This run uses the ASAP7 PDK with modified .lib files. The gates' delay, capacitance and power values were changed, so the results differ from those of the original ASAP7. The other PDK files (.lef, .gds, wire RC) are unchanged.

[src/rtl/timer_bank.sv]
// timer_bank: multi-channel DIV/TIMA/TMA/TAC timer sharing one M-cycle prescaler,
// with falling-edge tap detection and a one-tick delayed TMA reload per channel.
module timer_bank #(
    parameter int NUM_TIMERS = 1,
    parameter int CNT_W      = 8,
    parameter int PRESCALE_W = 14,
    parameter int ADDR_W     = 5
) (
    input  logic                  iClock,
    input  logic                  iReset,
    input  logic                  iTick,
    input  logic                  iMcuWe,
    input  logic [ADDR_W-1:0]     iMcuRegSelect,
    input  logic [CNT_W-1:0]      iMcuWriteData,
    output logic [CNT_W-1:0]      oReadData,
    output logic [7:0]            oDiv,
    output logic [NUM_TIMERS-1:0] oInterrupt
);
    typedef enum logic [1:0] {RUN, OVF_PEND, RELOAD} state_t;
    logic [PRESCALE_W-1:0] presc_q, presc_d;
    logic [CNT_W-1:0]      tima_q [NUM_TIMERS];
    logic [CNT_W-1:0]      tima_d [NUM_TIMERS];
    logic [CNT_W-1:0]      tma_q  [NUM_TIMERS];
    logic [CNT_W-1:0]      tma_d  [NUM_TIMERS];
    logic [2:0]            tac_q  [NUM_TIMERS];
    logic [2:0]            tac_d  [NUM_TIMERS];
    state_t                st_q   [NUM_TIMERS];
    state_t                st_d   [NUM_TIMERS];
    logic [NUM_TIMERS-1:0] e_q, e_d, irq_q, irq_d, tima_we, tma_we, tac_we;
    logic [3:0]            taps;
    logic                  div_we;
    assign div_we = iMcuWe && iMcuRegSelect == '0;
    // Tap selected by TAC[1:0]: 00->bit7, 01->bit1, 10->bit3, 11->bit5
    assign taps = {presc_q[5], presc_q[3], presc_q[1], presc_q[7]};
    assign oDiv = presc_q[PRESCALE_W-1 -: 8];
    assign oInterrupt = irq_q;
    genvar i;
    generate
        for (i = 0; i < NUM_TIMERS; i++) begin : g_dec
            assign tima_we[i] = iMcuWe && iMcuRegSelect == ADDR_W'(3*i+1);
            assign tma_we[i]  = iMcuWe && iMcuRegSelect == ADDR_W'(3*i+2);
            assign tac_we[i]  = iMcuWe && iMcuRegSelect == ADDR_W'(3*i+3);
        end
    endgenerate
    always_comb begin
        presc_d = div_we ? '0 : presc_q + PRESCALE_W'(iTick);
        for (int n = 0; n < NUM_TIMERS; n++) begin
            e_d[n]    = tac_q[n][2] & taps[tac_q[n][1:0]];
            tima_d[n] = tima_q[n];
            tma_d[n]  = tma_we[n] ? iMcuWriteData : tma_q[n];
            tac_d[n]  = tac_we[n] ? iMcuWriteData[2:0] : tac_q[n];
            st_d[n]   = st_q[n];
            irq_d[n]  = 1'b0;
            case (st_q[n])
                RUN: begin
                    if (tima_we[n]) tima_d[n] = iMcuWriteData;
                    else if (e_q[n] & ~e_d[n]) begin
                        tima_d[n] = tima_q[n] + 1'b1;
                        st_d[n]   = &tima_q[n] ? OVF_PEND : RUN;
                    end
                end
                OVF_PEND: begin
                    if (tima_we[n]) begin
                        tima_d[n] = iMcuWriteData;
                        st_d[n]   = RUN;
                    end else if (iTick) begin
                        tima_d[n] = tma_q[n];
                        irq_d[n]  = 1'b1;
                        st_d[n]   = RELOAD;
                    end
                end
                RELOAD: begin
                    if (tma_we[n]) tima_d[n] = iMcuWriteData;
                    if (iTick) st_d[n] = RUN;
                end
                default: st_d[n] = RUN;
            endcase
        end
    end
    always_ff @(posedge iClock or posedge iReset) begin
        if (iReset) begin
            presc_q <= '0;
            e_q     <= '0;
            irq_q   <= '0;
            for (int n = 0; n < NUM_TIMERS; n++) begin
                tima_q[n] <= '0;
                tma_q[n]  <= '0;
                tac_q[n]  <= '0;
                st_q[n]   <= RUN;
            end
        end else begin
            presc_q <= presc_d;
            e_q     <= e_d;
            irq_q   <= irq_d;
            for (int n = 0; n < NUM_TIMERS; n++) begin
                tima_q[n] <= tima_d[n];
                tma_q[n]  <= tma_d[n];
                tac_q[n]  <= tac_d[n];
                st_q[n]   <= st_d[n];
            end
        end
    end
    always_comb begin
        oReadData = iMcuRegSelect == '0 ? CNT_W'(oDiv) : '0;
        for (int n = 0; n < NUM_TIMERS; n++) begin
            if (iMcuRegSelect == ADDR_W'(3*n+1)) oReadData = tima_q[n];
            if (iMcuRegSelect == ADDR_W'(3*n+2)) oReadData = tma_q[n];
            if (iMcuRegSelect == ADDR_W'(3*n+3)) oReadData = CNT_W'(tac_q[n]);
        end
    end
endmodule

[config.mk]
export PLATFORM = asap7
export DESIGN_NAME = timer_bank
export DESIGN_NICKNAME = d
export VERILOG_FILES = /design/src/rtl/timer_bank.sv
export SDC_FILE = /design/constraint.sdc
export NUM_CORES = 1
export LEC_CHECK = 0
export CAP_MARGIN = 20
export CELL_PAD_IN_SITES_DETAIL_PLACEMENT = 1
export CELL_PAD_IN_SITES_GLOBAL_PLACEMENT = 2
export CORE_MARGIN = 0.5
export CORE_UTILIZATION = 45
export CORNER = TC
export CTS_CLUSTER_DIAMETER = 40
export DETAILED_ROUTE_END_ITERATION = 10
export DONT_BUFFER_PORTS = 1
export GPL_ROUTABILITY_DRIVEN = 0
export PLACE_DENSITY_LB_ADDON = 0.1
export SLEW_MARGIN = 20
export SYNTH_ARGS = -nofsm -noshare
export SYNTH_HDL_FRONTEND = slang
export SYNTH_SLANG_ARGS = --single-unit
export TC_NLDM_LIB_FILES = /design/modified/asap7sc7p5t_AO_RVT_TT_nldm_211120.lib /design/modified/asap7sc7p5t_INVBUF_RVT_TT_nldm_220122.lib /design/modified/asap7sc7p5t_OA_RVT_TT_nldm_211120.lib /design/modified/asap7sc7p5t_SIMPLE_RVT_TT_nldm_211120.lib /design/modified/asap7sc7p5t_SEQ_RVT_TT_nldm_220123.lib
[constraint.sdc]
# times in ps, capacitances in fF
create_clock -name iClock -period 525 [get_ports iClock]
set_input_delay 52.5 -clock iClock [delete_from_list [all_inputs] [get_ports iClock]]
set_output_delay 52.5 -clock iClock [all_outputs]
set_load 1 [all_outputs]
[asap7_excerpts/config.mk]
# Excerpt of asap7/config.mk
# A value set with ?= is a default, which the design's own settings replace.
export DONT_USE_CELLS          = *x1p*_ASAP7* *xp*_ASAP7*
export DONT_USE_CELLS          += SDF* ICG*
export PLACE_DENSITY ?= 0.60
export MIN_ROUTING_LAYER       ?= M2
export MIN_CLK_ROUTING_LAYER   ?= M4
export MAX_ROUTING_LAYER       ?= M7
[asap7_excerpts/tech.lef]
# Excerpt of asap7/lef/asap7_tech_1x_201209.lef
LAYER M1
  TYPE ROUTING ;
  DIRECTION VERTICAL ;
  PITCH 0.036 ;
  WIDTH 0.018 ;
END M1
LAYER M2
  TYPE ROUTING ;
  DIRECTION HORIZONTAL ;
  WIDTH 0.018 ;
  PITCH 0.045 0.036 ;
END M2
LAYER M3
  TYPE ROUTING ;
  DIRECTION VERTICAL ;
  PITCH 0.036 ;
  WIDTH 0.018 ;
END M3
LAYER M4
  TYPE ROUTING ;
  DIRECTION HORIZONTAL ;
  PITCH 0.048 ;
  WIDTH 0.024 ;
END M4
LAYER M5
  TYPE ROUTING ;
  DIRECTION VERTICAL ;
  PITCH 0.048 ;
  WIDTH 0.024 ;
END M5
LAYER M6
  TYPE ROUTING ;
  DIRECTION HORIZONTAL ;
  PITCH 0.064 ;
  WIDTH 0.032 ;
END M6
LAYER M7
  TYPE ROUTING ;
  DIRECTION VERTICAL ;
  PITCH 0.064 ;
  WIDTH 0.032 ;
  TYPE ROUTING ;
  DIRECTION VERTICAL ;
END M7
# Excerpt of asap7/lef/asap7sc7p5t_28_R_1x_220121a.lef
SITE asap7sc7p5t
  CLASS CORE ;
  SIZE 0.054 BY 0.270 ;
END asap7sc7p5t
[asap7_excerpts/setRC.tcl]
# Excerpt of asap7/setRC.tcl
# kohm/um and fF/um, for estimates until the routed wires are extracted.
set_layer_rc -layer M2 -resistance 4.62311E-02 -capacitance 1.84542E-01
set_layer_rc -layer M3 -resistance 3.63251E-02 -capacitance 1.53955E-01
set_layer_rc -layer M4 -resistance 2.03083E-02 -capacitance 1.89434E-01
set_layer_rc -layer M5 -resistance 1.93005E-02 -capacitance 1.71593E-01
set_layer_rc -layer M6 -resistance 1.18619E-02 -capacitance 1.76146E-01
set_layer_rc -layer M7 -resistance 1.25311E-02 -capacitance 1.47030E-01
set_wire_rc -signal -resistance 3.23151E-02 -capacitance 1.73323E-01
set_wire_rc -clock -resistance 5.13971E-02 -capacitance 1.44549E-01
[asap7_excerpts/modified/cells.lib]
/* modified .lib: these are not the original PDK's values */
/* Excerpt of the modified library that the flow read. It holds, for a selection of cell families,
   the type with the most total area after synthesis. Some cells of the worst setup path after
   synthesis are included. Some of that path's arcs have their delay table, with only the index
   points near the path's slews and loads. The other tables are samples, cut to their first index
   points. All files have the units and conditions of the first. Everything else is left out. */
/* /design/modified/asap7sc7p5t_AO_RVT_TT_nldm_211120.lib (modified) */
library (asap7sc7p5t_AO_RVT_TT_nldm_211120) {
  delay_model : table_lookup;
  capacitive_load_unit (1,ff);
  leakage_power_unit : "1pW";
  time_unit : "1ps";
  voltage_unit : "1V";
  nom_voltage : 0.7;
  lu_table_template (delay_template_7x7_x1) {
    variable_1 : input_net_transition;
    variable_2 : total_output_net_capacitance;
  }
  cell (AO21x1_ASAP7_75t_R) {
    area : 0.08748;
    leakage_power () {
      value : 137.106;
    }
    pin (Y) {
      direction : output;
      function : "(A1 * A2) + (B)";
      max_capacitance : 46.08;
    }
    pin (A1) {
      direction : input;
      capacitance : 0.411459;
    }
    pin (A2) {
      direction : input;
      capacitance : 0.421815;
    }
    pin (B) {
      direction : input;
      capacitance : 0.422345;
    }
  }
  cell (AOI21x1_ASAP7_75t_R) {
    area : 0.11664;
    pin (Y) {
      direction : output;
      function : "(!A1 * !B) + (!A2 * !B)";
      max_capacitance : 23.04;
      timing () {
        related_pin : "A2";
        timing_sense : negative_unate;
        timing_type : combinational;
        cell_rise (delay_template_7x7_x1) {
          index_1 ("10, 20");
          index_2 ("0.36, 0.72");
          values ( \
            "8.9804, 10.2297", \
            "10.9728, 12.4223" \
          );
        }
      }
    }
    pin (A1) {
      direction : input;
      capacitance : 0.823265;
    }
    pin (A2) {
      direction : input;
      capacitance : 0.712834;
    }
    pin (B) {
      direction : input;
      capacitance : 0.839434;
    }
  }
}
/* /design/modified/asap7sc7p5t_INVBUF_RVT_TT_nldm_220122.lib (modified) */
library (asap7sc7p5t_INVBUF_RVT_TT_nldm_211120) {
  lu_table_template (delay_template_7x7_x1) {
    variable_1 : input_net_transition;
    variable_2 : total_output_net_capacitance;
  }
  power_lut_template (power_template_7x7_x1) {
    variable_1 : input_transition_time;
    variable_2 : total_output_net_capacitance;
  }
  cell (BUFx2_ASAP7_75t_R) {
    area : 0.0729;
    leakage_power () {
      value : 214.189;
    }
    pin (Y) {
      direction : output;
      function : "A";
      max_capacitance : 92.16;
      timing () {
        related_pin : "A";
        timing_sense : positive_unate;
        timing_type : combinational;
        cell_fall (delay_template_7x7_x1) {
          index_1 ("10, 20");
          index_2 ("1.44, 2.88, 5.76");
          values ( \
            "10.4802, 12.0768, 14.8138", \
            "12.3938, 13.9459, 16.6481" \
          );
        }
      }
      internal_power () {
        related_pin : "A";
        rise_power (power_template_7x7_x1) {
          index_1 ("5, 10, 20");
          index_2 ("1.44, 2.88");
          values ( \
            "0.149462, 0.156609", \
            "0.146327, 0.152881", \
            "0.139802, 0.143986" \
          );
        }
      }
    }
    pin (A) {
      direction : input;
      capacitance : 0.36331;
    }
  }
  cell (INVx1_ASAP7_75t_R) {
    area : 0.04374;
    leakage_power () {
      value : 43.485;
    }
    pin (Y) {
      direction : output;
      function : "!A";
      max_capacitance : 46.08;
      timing () {
        related_pin : "A";
        timing_sense : negative_unate;
        timing_type : combinational;
        cell_rise (delay_template_7x7_x1) {
          index_1 ("5, 10");
          index_2 ("0.72, 1.44, 2.88");
          values ( \
            "4.28243, 6.10158, 9.65681", \
            "5.3936, 7.20186, 10.734" \
          );
        }
      }
    }
    pin (A) {
      direction : input;
      capacitance : 0.570334;
    }
  }
}
/* /design/modified/asap7sc7p5t_OA_RVT_TT_nldm_211120.lib (modified) */
library (asap7sc7p5t_OA_RVT_TT_nldm_211120) {
  lu_table_template (delay_template_7x7_x1) {
    variable_1 : input_net_transition;
    variable_2 : total_output_net_capacitance;
  }
  cell (OA21x2_ASAP7_75t_R) {
    area : 0.10206;
    leakage_power () {
      value : 188.491;
    }
    pin (Y) {
      direction : output;
      function : "(A1 * B) + (A2 * B)";
      max_capacitance : 92.16;
      timing () {
        related_pin : "A1";
        timing_sense : positive_unate;
        timing_type : combinational;
        cell_rise (delay_template_7x7_x1) {
          index_1 ("5, 10, 20");
          index_2 ("1.44, 2.88");
          values ( \
            "19.1418, 22.4886", \
            "20.522, 23.8665", \
            "23.526, 26.8198" \
          );
        }
      }
    }
    pin (A1) {
      direction : input;
      capacitance : 0.393826;
    }
    pin (A2) {
      direction : input;
      capacitance : 0.415273;
    }
    pin (B) {
      direction : input;
      capacitance : 0.406584;
    }
  }
}
/* /design/modified/asap7sc7p5t_SIMPLE_RVT_TT_nldm_211120.lib (modified) */
library (asap7sc7p5t_SIMPLE_RVT_TT_nldm_211120) {
  lu_table_template (delay_template_7x7_x1) {
    variable_1 : input_net_transition;
    variable_2 : total_output_net_capacitance;
  }
  power_lut_template (power_template_7x7_x1) {
    variable_1 : input_transition_time;
    variable_2 : total_output_net_capacitance;
  }
  cell (AND3x1_ASAP7_75t_R) {
    area : 0.08748;
    leakage_power () {
      value : 118.897;
    }
    pin (Y) {
      direction : output;
      function : "(A * B * C)";
      max_capacitance : 46.08;
      timing () {
        related_pin : "A";
        timing_sense : positive_unate;
        timing_type : combinational;
        cell_rise (delay_template_7x7_x1) {
          index_1 ("5, 10");
          index_2 ("0.72, 1.44");
          values ( \
            "19.2748, 22.6033", \
            "20.4151, 23.7853" \
          );
        }
      }
    }
    pin (A) {
      direction : input;
      capacitance : 0.62514;
    }
    pin (B) {
      direction : input;
      capacitance : 0.586196;
    }
    pin (C) {
      direction : input;
      capacitance : 0.585427;
    }
  }
  cell (NAND2x1_ASAP7_75t_R) {
    area : 0.08748;
    leakage_power () {
      value : 166.961;
    }
    pin (Y) {
      direction : output;
      function : "(!A) + (!B)";
      max_capacitance : 46.08;
      timing () {
        related_pin : "A";
        timing_sense : negative_unate;
        timing_type : combinational;
        cell_rise (delay_template_7x7_x1) {
          index_1 ("5, 10");
          index_2 ("0.72, 1.44");
          values ( \
            "8.40545, 10.8065", \
            "9.79493, 12.2747" \
          );
        }
      }
      internal_power () {
        related_pin : "B";
        rise_power (power_template_7x7_x1) {
          index_1 ("5, 10, 20");
          index_2 ("0.72, 1.44, 2.88");
          values ( \
            "0.139604, 0.145158, 0.149656", \
            "0.134112, 0.138463, 0.143496", \
            "0.128679, 0.13199, 0.137004" \
          );
        }
      }
    }
    pin (A) {
      direction : input;
      capacitance : 0.762441;
    }
    pin (B) {
      direction : input;
      capacitance : 0.762555;
    }
  }
  cell (NOR2x1_ASAP7_75t_R) {
    area : 0.08748;
    leakage_power () {
      value : 100.117;
    }
    pin (Y) {
      direction : output;
      function : "(!A * !B)";
      max_capacitance : 46.08;
      timing () {
        related_pin : "A";
        timing_sense : negative_unate;
        timing_type : combinational;
        cell_rise (delay_template_7x7_x1) {
          index_1 ("5, 10, 20");
          index_2 ("0.72, 1.44, 2.88");
          values ( \
            "6.45732, 8.40936, 12.2549", \
            "7.50346, 9.4709, 13.3364", \
            "9.16443, 11.3537, 15.24" \
          );
        }
      }
    }
    pin (A) {
      direction : input;
      capacitance : 1.04141;
    }
    pin (B) {
      direction : input;
      capacitance : 1.05787;
    }
  }
  cell (OR2x2_ASAP7_75t_R) {
    area : 0.08748;
    pin (Y) {
      direction : output;
      function : "(A) + (B)";
      max_capacitance : 92.16;
      timing () {
        related_pin : "B";
        timing_sense : positive_unate;
        timing_type : combinational;
        cell_fall (delay_template_7x7_x1) {
          index_1 ("20, 40");
          index_2 ("1.44, 2.88, 5.76");
          values ( \
            "24.3163, 27.364, 32.4363", \
            "29.6068, 32.7003, 37.7984" \
          );
        }
      }
    }
    pin (A) {
      direction : input;
      capacitance : 0.526986;
    }
    pin (B) {
      direction : input;
      capacitance : 0.541595;
    }
  }
  cell (OR3x1_ASAP7_75t_R) {
    area : 0.08748;
    leakage_power () {
      value : 141.265;
    }
    pin (Y) {
      direction : output;
      function : "(A) + (B) + (C)";
      max_capacitance : 46.08;
    }
    pin (A) {
      direction : input;
      capacitance : 0.615169;
    }
    pin (B) {
      direction : input;
      capacitance : 0.575184;
    }
    pin (C) {
      direction : input;
      capacitance : 0.575482;
    }
  }
  cell (TIEHIx1_ASAP7_75t_R) {
    area : 0.04374;
    leakage_power () {
      value : 0.94698;
    }
    pin (H) {
      direction : output;
      function : "1";
    }
  }
  cell (XNOR2x2_ASAP7_75t_R) {
    area : 0.16038;
    leakage_power () {
      value : 345.344;
    }
    pin (Y) {
      direction : output;
      function : "(A * B) + (!A * !B)";
      max_capacitance : 92.16;
      timing () {
        related_pin : "A";
        timing_sense : positive_unate;
        timing_type : combinational;
        when : "B";
        cell_rise (delay_template_7x7_x1) {
          index_1 ("5, 10, 20");
          index_2 ("1.44, 2.88, 5.76");
          values ( \
            "19.4394, 22.72, 28.354", \
            "20.4643, 23.7446, 29.3796", \
            "22.46, 25.7294, 31.3435" \
          );
        }
      }
    }
    pin (A) {
      direction : input;
      capacitance : 0.758671;
    }
    pin (B) {
      direction : input;
      capacitance : 0.733471;
    }
  }
}
/* /design/modified/asap7sc7p5t_SEQ_RVT_TT_nldm_220123.lib (modified) */
library (asap7sc7p5t_SEQ_RVT_TT_nldm_220123) {
  lu_table_template (delay_template_7x7) {
    variable_1 : input_net_transition;
    variable_2 : total_output_net_capacitance;
  }
  power_lut_template (passive_power_template_7x1) {
    variable_1 : input_transition_time;
  }
  cell (DFFASRHQNx1_ASAP7_75t_R) {
    area : 0.37908;
    leakage_power () {
      value : 418.405;
    }
    pin (QN) {
      direction : output;
      function : "IQN";
      max_capacitance : 46.08;
      timing () {
        related_pin : "CLK";
        timing_sense : non_unate;
        timing_type : rising_edge;
        cell_fall (delay_template_7x7) {
          index_1 ("5, 10");
          index_2 ("0.72, 1.44, 2.88");
          values ( \
            "51.27, 56.9703, 65.8718", \
            "52.9472, 58.6607, 67.5665" \
          );
        }
      }
    }
    pin (CLK) {
      direction : input;
      capacitance : 0.449012;
      internal_power () {
        when : "(!D * !RESETN * !SETN * !QN)";
        rise_power (passive_power_template_7x1) {
          index_1 ("5, 10, 20");
          values ( \
            "0.152198, 0.150542, 0.14776" \
          );
        }
      }
    }
    pin (D) {
      direction : input;
      capacitance : 0.544829;
    }
    pin (RESETN) {
      direction : input;
      capacitance : 0.717596;
    }
    pin (SETN) {
      direction : input;
      capacitance : 1.04707;
    }
    ff (IQN,IQNN) {
      clear : "!SETN";
      clocked_on : "CLK";
      next_state : "!D";
      preset : "!RESETN";
    }
  }
}
The following results are with the modified .lib, not the original.
After elaboration in Yosys (flattened, before gate mapping). Index checks and enable logic that the tools add are counted.

Word-level logic and storage cells: 57. Register bits: 37. Input port bits: 17. Output and inout port bits: 17.

Mux-type cells: 23. Bitwise gates (word level): 3. Reduce and logical (&&, ||, !) cells: 10. Order comparisons: 1. Equal/unequal tests: 11. Add/sub/neg operators: 2.

Operators with widths (number): $mux 8 (9); $pmux 8 s3 (1); $add 14x1->14 (1); $mux 14 (1); $eq 5x2->1 const B (2); $mux 2 (5); $add 8x1->8 const B (1); $ne 2x2->1 const B (4); $reduce_and 4->1 (2); $reduce_and 8->1 (1); $ne 3x3->1 const B (2); $pmux 2 s3 (1); $eq 5x1->1 const B (1); $logic_not 5->1 (1); $mux 1 (5); $logic_and 1x1->1 (4); $lt 2x3->1 const B (1); $reduce_bool 3->1 (1); $and 1x1->1 (2); $bmux 1 s2 (1); $eq 2x1->1 const B (1); $eq 2x2->1 const B (1); $logic_not 2->1 (1); $not 1->1 (1).

Longest topological paths before layout.
Word-level depth: 8. Depth in mapped cells: 8. Depth with buffers taken out: 5.

Worst setup path after synthesis. No wires, ideal clock.

Kind: flip-flop to flip-flop. Start point: register presc_q[6]. End point: register presc_q[11]. Buffers on the path: 1. Required time: 502.8 ps. Period minus slack after synthesis: 238.3 ps. Path slack: 286.7 ps. Stages on the path, launching flop included: 7. Data arrival time: 216.2 ps. Setup time: 22.2 ps. Path through: DFFASRHQNx1 -> OR2x2 -> OR5x1 -> BUFx2 -> OR3x1 -> OR3x1 -> AOI21x1.

Word-level cells in the longest chain between the ends: 2.

Ends and longest elaborated chain: start, declared (line 20) `logic [PRESCALE_W-1:0] presc_q, presc_d;`; start signal, assigned (line 92) `presc_q <= presc_d;`; $add 14x1->14 (line 46) `presc_d = div_we ? '0 : presc_q + PRESCALE_W'(iTick);`; $mux 14 (line 46); named net presc_d[11] (line 20).

The timed path passes the listed nets, and every way through them passes these cells. A chain may end at the register's enable or synchronous reset.

Worst setup path after layout.
Start point: register presc_q[3]. End point: register presc_q[9].

The elaborated chain is that of the path after synthesis.

Use of the excerpt's cells after synthesis.
Cells by type: DFFASRHQNx1 (number 37, area of all instances 14.026 um^2); BUFx2 (number 44, area of all instances 3.208 um^2); NAND2x1 (number 21, area of all instances 1.837 um^2); OA21x2 (number 17, area of all instances 1.735 um^2); INVx1 (number 35, area of all instances 1.531 um^2); AO21x1 (number 15, area of all instances 1.312 um^2); AND3x1 (number 14, area of all instances 1.225 um^2); XNOR2x2 (number 7, area of all instances 1.123 um^2); OR3x1 (number 11, area of all instances 0.962 um^2); OR2x2 (number 9, area of all instances 0.787 um^2); NOR2x1 (number 4, area of all instances 0.350 um^2); AOI21x1 (number 2, area of all instances 0.233 um^2); TIEHIx1 (number 1, area of all instances 0.044 um^2); types not in the excerpt (21) (number 80, area of all instances 9.856 um^2); all cells (number 297, area of all instances 38.229 um^2).

Cell delays on the worst setup path before layout. No wires, ideal clock.

Kind: flip-flop to flip-flop. Clock arrival at the launching flip-flop: 0.0 ps.

Arcs: DFFASRHQNx1 (arc CLK to QN, transitions rise to fall, slew at the input 0.0 ps, fanout 4, output load 2.63 fF, cell delay 62.6 ps); OR2x2 (arc B to Y, transitions fall to fall, slew at the input 35.6 ps, fanout 1, output load 0.53 fF, cell delay 26.5 ps); OR5x1 (arc E to Y, transitions fall to fall, slew at the input 7.9 ps, fanout 1, output load 0.36 fF, cell delay 39.0 ps); BUFx2 (arc A to Y, transitions fall to fall, slew at the input 12.0 ps, fanout 7, output load 4.61 fF, cell delay 14.1 ps); OR3x1 (arc C to Y, transitions fall to fall, slew at the input 10.4 ps, fanout 4, output load 2.48 fF, cell delay 33.0 ps); OR3x1 (arc C to Y, transitions fall to fall, slew at the input 20.9 ps, fanout 2, output load 1.29 fF, cell delay 30.4 ps); AOI21x1 (arc A2 to Y, transitions fall to rise, slew at the input 14.6 ps, fanout 1, output load 0.54 fF, cell delay 10.6 ps).

Data arrival time: 216.2 ps. Required time: 502.8 ps. Path slack: 286.7 ps.

The following results are with the modified .lib, not the original.
==> results.tsv <==
stage	metric	value	unit
setup_path	Max FO, Critical Path	7	
placed_design	dpl hpwl	594	µm
synth	asr flop ratio synth	100	%
synth	syn_area_per_cell	0.129	µm²
status	status	finished, final reports clean	
synth	Distinct cells, synth	34	
clock_tree	CTS Buf Count	5	
layout	most frequent cells in the layout	DFFASRHQNx1, TIEHIx1, INVx1, NAND2x1, OA21x2	
setup_path	worst r2r path cells	5	
drt	via count	2541	
layout	Area growth, synth to finish	0.190	%
worst_hold_path	Worst Hold Class	primary input to flop	
setup_path	Worst path slowest cell	DFFASRHQNx1	
setup_path	Worst R2R Start	presc_q[3]	
global_route	total grt overflow	0	
layout	Final Cell Area	38.3	µm²
worst_hold_path	Hold Path Sink	tma_q[3]	
synth	mapped cell area	38.2	µm²
power	leakage	31.5	nW
clock_tree	CTS resizes	0	
layout	nets	306	
global_route	GRT Total Usage	9.69	%
global_route	largest net degree at the start of global routing	38	
synth	cell count after synthesis	297	
worst_hold_path	hold path cells	1	
layout	Layout Cells excl Fill	355	
floorplanning	I/O pin count	34	
setup_path	critical path endpoint category	flop	
clock_tree	clk slew on worst S/H paths	18	ps
floorplanning	row count	33	
sta	headroom to the max-slew limit	40.1	%
sta	minimum clock period	267	ps
run	# Max-Cap Violations	0	
setup_path	delay of the slowest cell on the worst path	72	ps
placed_design	I/O Buffers	0	
drt	Remaining DRCs	0	
setup_path	startpoint types	flop	
clock_tree	CTS tree	built	
setup_path	WP data required	533	ps
synth	Synth warnings	1	
drt	vias per cell	7.16	
drt	Final ANT Viol Nets	0	
floorplanning	Die Ht	10.2	µm
synth	synthesized flop and latch total	37	
sta	post-route setup slack	258	ps
drt	Pre-antenna DRT Iters	4	
setup_path	WP data arrival	275	ps
drt	Initial DRC Count	47	
clock_tree	CTS root buf	BUFx2	
setup_path	worst reg2reg setup slack	258	ps
sta	RSZ-0062 raised after global routing	false	
placed_design	cell area after placement	37.6	µm²
sta	clock skew after layout	2.47	ps
clock_tree	H-tree levels	2	
worst_hold_path	hold path startpoint	iMcuWriteData[3]	
layout	final core utilization	47.1	%
sta	final setup TNS	0	ps
setup_path	WS Path Type	flop to flop	
clock_tree	post-CTS setup buffer count	0	
floorplanning	starting density of the core	47.0	%
floorplanning	core area	81.3	µm²
clock_tree	Clock Latency Late Sink	25	ps
sta	crit share post-route	50.8	%
floorplanning	die outline width	10.2	µm
synth	leading register cell type out of synthesis	DFFASRHQNx1	
layout	share of post-route cells with drive strength above 1	21.8	%
drt	final WL	779	µm
drt	routed len/inst	2.19	µm
global_route	vias in the first global route	2401	
layout	n_diodes	0	
clock_tree	maximum buffer depth of the clock tree	2	
sta	slew at the pin closest to its max-slew limit	192	ps
clock_tree	clk sinks	37	
power	worst IR drop on VDD	1280	µV
floorplanning	area of the die	104	µm²
global_route	first-pass GRT wire length	1240	µm
power	Power Density	6250	nW/µm²
placed_design	pre-CTS setup slack	259	ps
setup_path	Reg-to-Reg End	presc_q[9]	
placed_design	Post-Place Cells	348	
clock_tree	# hold bufs at CTS	0	
synth	register area share after synthesis	36.7	%
sta	Final setup viols	0	
sta	Hold Violations, Final	0	
setup_path	crit-path cells	OR2x2 -> OR5x1 -> OR3x1 -> XNOR2x2 -> AND2x2	
sta	maximum clock rate	3750	MHz
sta	Pins Over Slew Limit	0	
==> critical path, delay by kind of cell, from the launching register on <==
kind | cells | cell delay [ps]
DFF | 1 | 72
xor gates and xnor gates | 1 | 28
and+or+nand+nor | 4 | 148
==> report_power, final <==
part	leakage [nW]	total (mW)	switching, mW	internal (mW)
Combinational	21.0	0.100	0.0511	0.0494
Sequential	9.22	0.0940	0.0299	0.0641
Clock	1.26	0.0447	0.0256	0.0191
Total	31.5	0.239	0.107	0.133
==> registers in the layout, summed over array words and instances, names as in the netlist <==
register and count:
presc_q 14, e_q 1, tac_q 3, tima_q 8
oInterrupt 1, tma_q 8, st_q 2
==> through the flow <==
step,hold slack (ps),power [mW]
2_1_floorplan,57.1,0.205
3_3_place_gp,61.6,0.194
3_5_place_dp,61.7,0.195
4_1_cts,30.9,0.240
5_1_grt,29.2,0.250
6_report,31.5,0.239
==> synthesized netlist by cell type, types with 2 or more instances <==
cell type,number,area share (%)
NOR2x1,4,0.92
NAND2x1,21,4.8
AND4x1,4,1.1
AND2x2,13,3.0
OR2x2,9,2.1
AOI21x1,2,0.61
OAI22x1,4,1.5
AO211x2,3,1.8
OAI21x1,8,2.4
OA21x2,17,4.5
AO22x1,5,1.7
AO32x1,9,2.7
XNOR2x2,7,2.9
OR5x1,8,2.4
AO221x1,3,1.1
BUFx6f,5,1.9
BUFx3,2,0.46
OR3x1,11,2.5
AO21x1,15,3.4
OA211x2,2,0.61
DFFASRHQNx1,37,37
INVx1,35,4.0
BUFx2,44,8.4
OR4x1,6,1.6
AND3x1,14,3.2
==> cells by family (layout without fill, tap and decap cells) <==
| family | count (synthesis) | count (layout) | share of synthesized area [%] |
|---|---|---|---|
| and+or+nand+nor | 92 | 92 | 22.3 |
| buffers and inverters | 87 | 43 | 14.9 |
| AOI/OAI and AO/OA | 73 | 73 | 23.0 |
| DFF | 37 | 37 | 36.7 |
| xor gates and xnor gates | 7 | 7 | 2.94 |
| other | 1 | 37 | 0.114 |
==> metal layers <==
metal | global-route usage (%) | vias up | part of all wire, % | wire (µm)
M1 | - | 938 | - | -
M2 | 23.0 | 1443 | 40 | 315
M3 | 19.7 | 128 | 49 | 385
M4 | 2.37 | 30 | 6.3 | 49
M5 | 2.21 | 2 | 3.6 | 28
M6 | 0 | 0 | 0 | 0
M7 | 0 | - | 0 | 0
==> worst max path at each step <==
stage | from | endpoint | slack (ps) | cells after the start
after floorplan | presc_q[6] | presc_q[11] | 287 | 6
after global placement | presc_q[3] | presc_q[11] | 260 | 5
after detailed placement | presc_q[3] | presc_q[11] | 259 | 5
after CTS | presc_q[6] | presc_q[11] | 259 | 5
after global routing | presc_q[3] | presc_q[11] | 251 | 5
final | presc_q[3] | presc_q[9] | 258 | 5
==> final cells by class <==
class / count / area (µm²)
multi-input combinational: 172 / 18.5
sequential: 37 / 14.0
inverter: 36 / 1.59
tie: 37 / 1.62
fill: 550 / 43.0
tap: 66 / 1.92
clock buffer: 7 / 0.685
No activity file was read; power rests on OpenSTA's default activity.
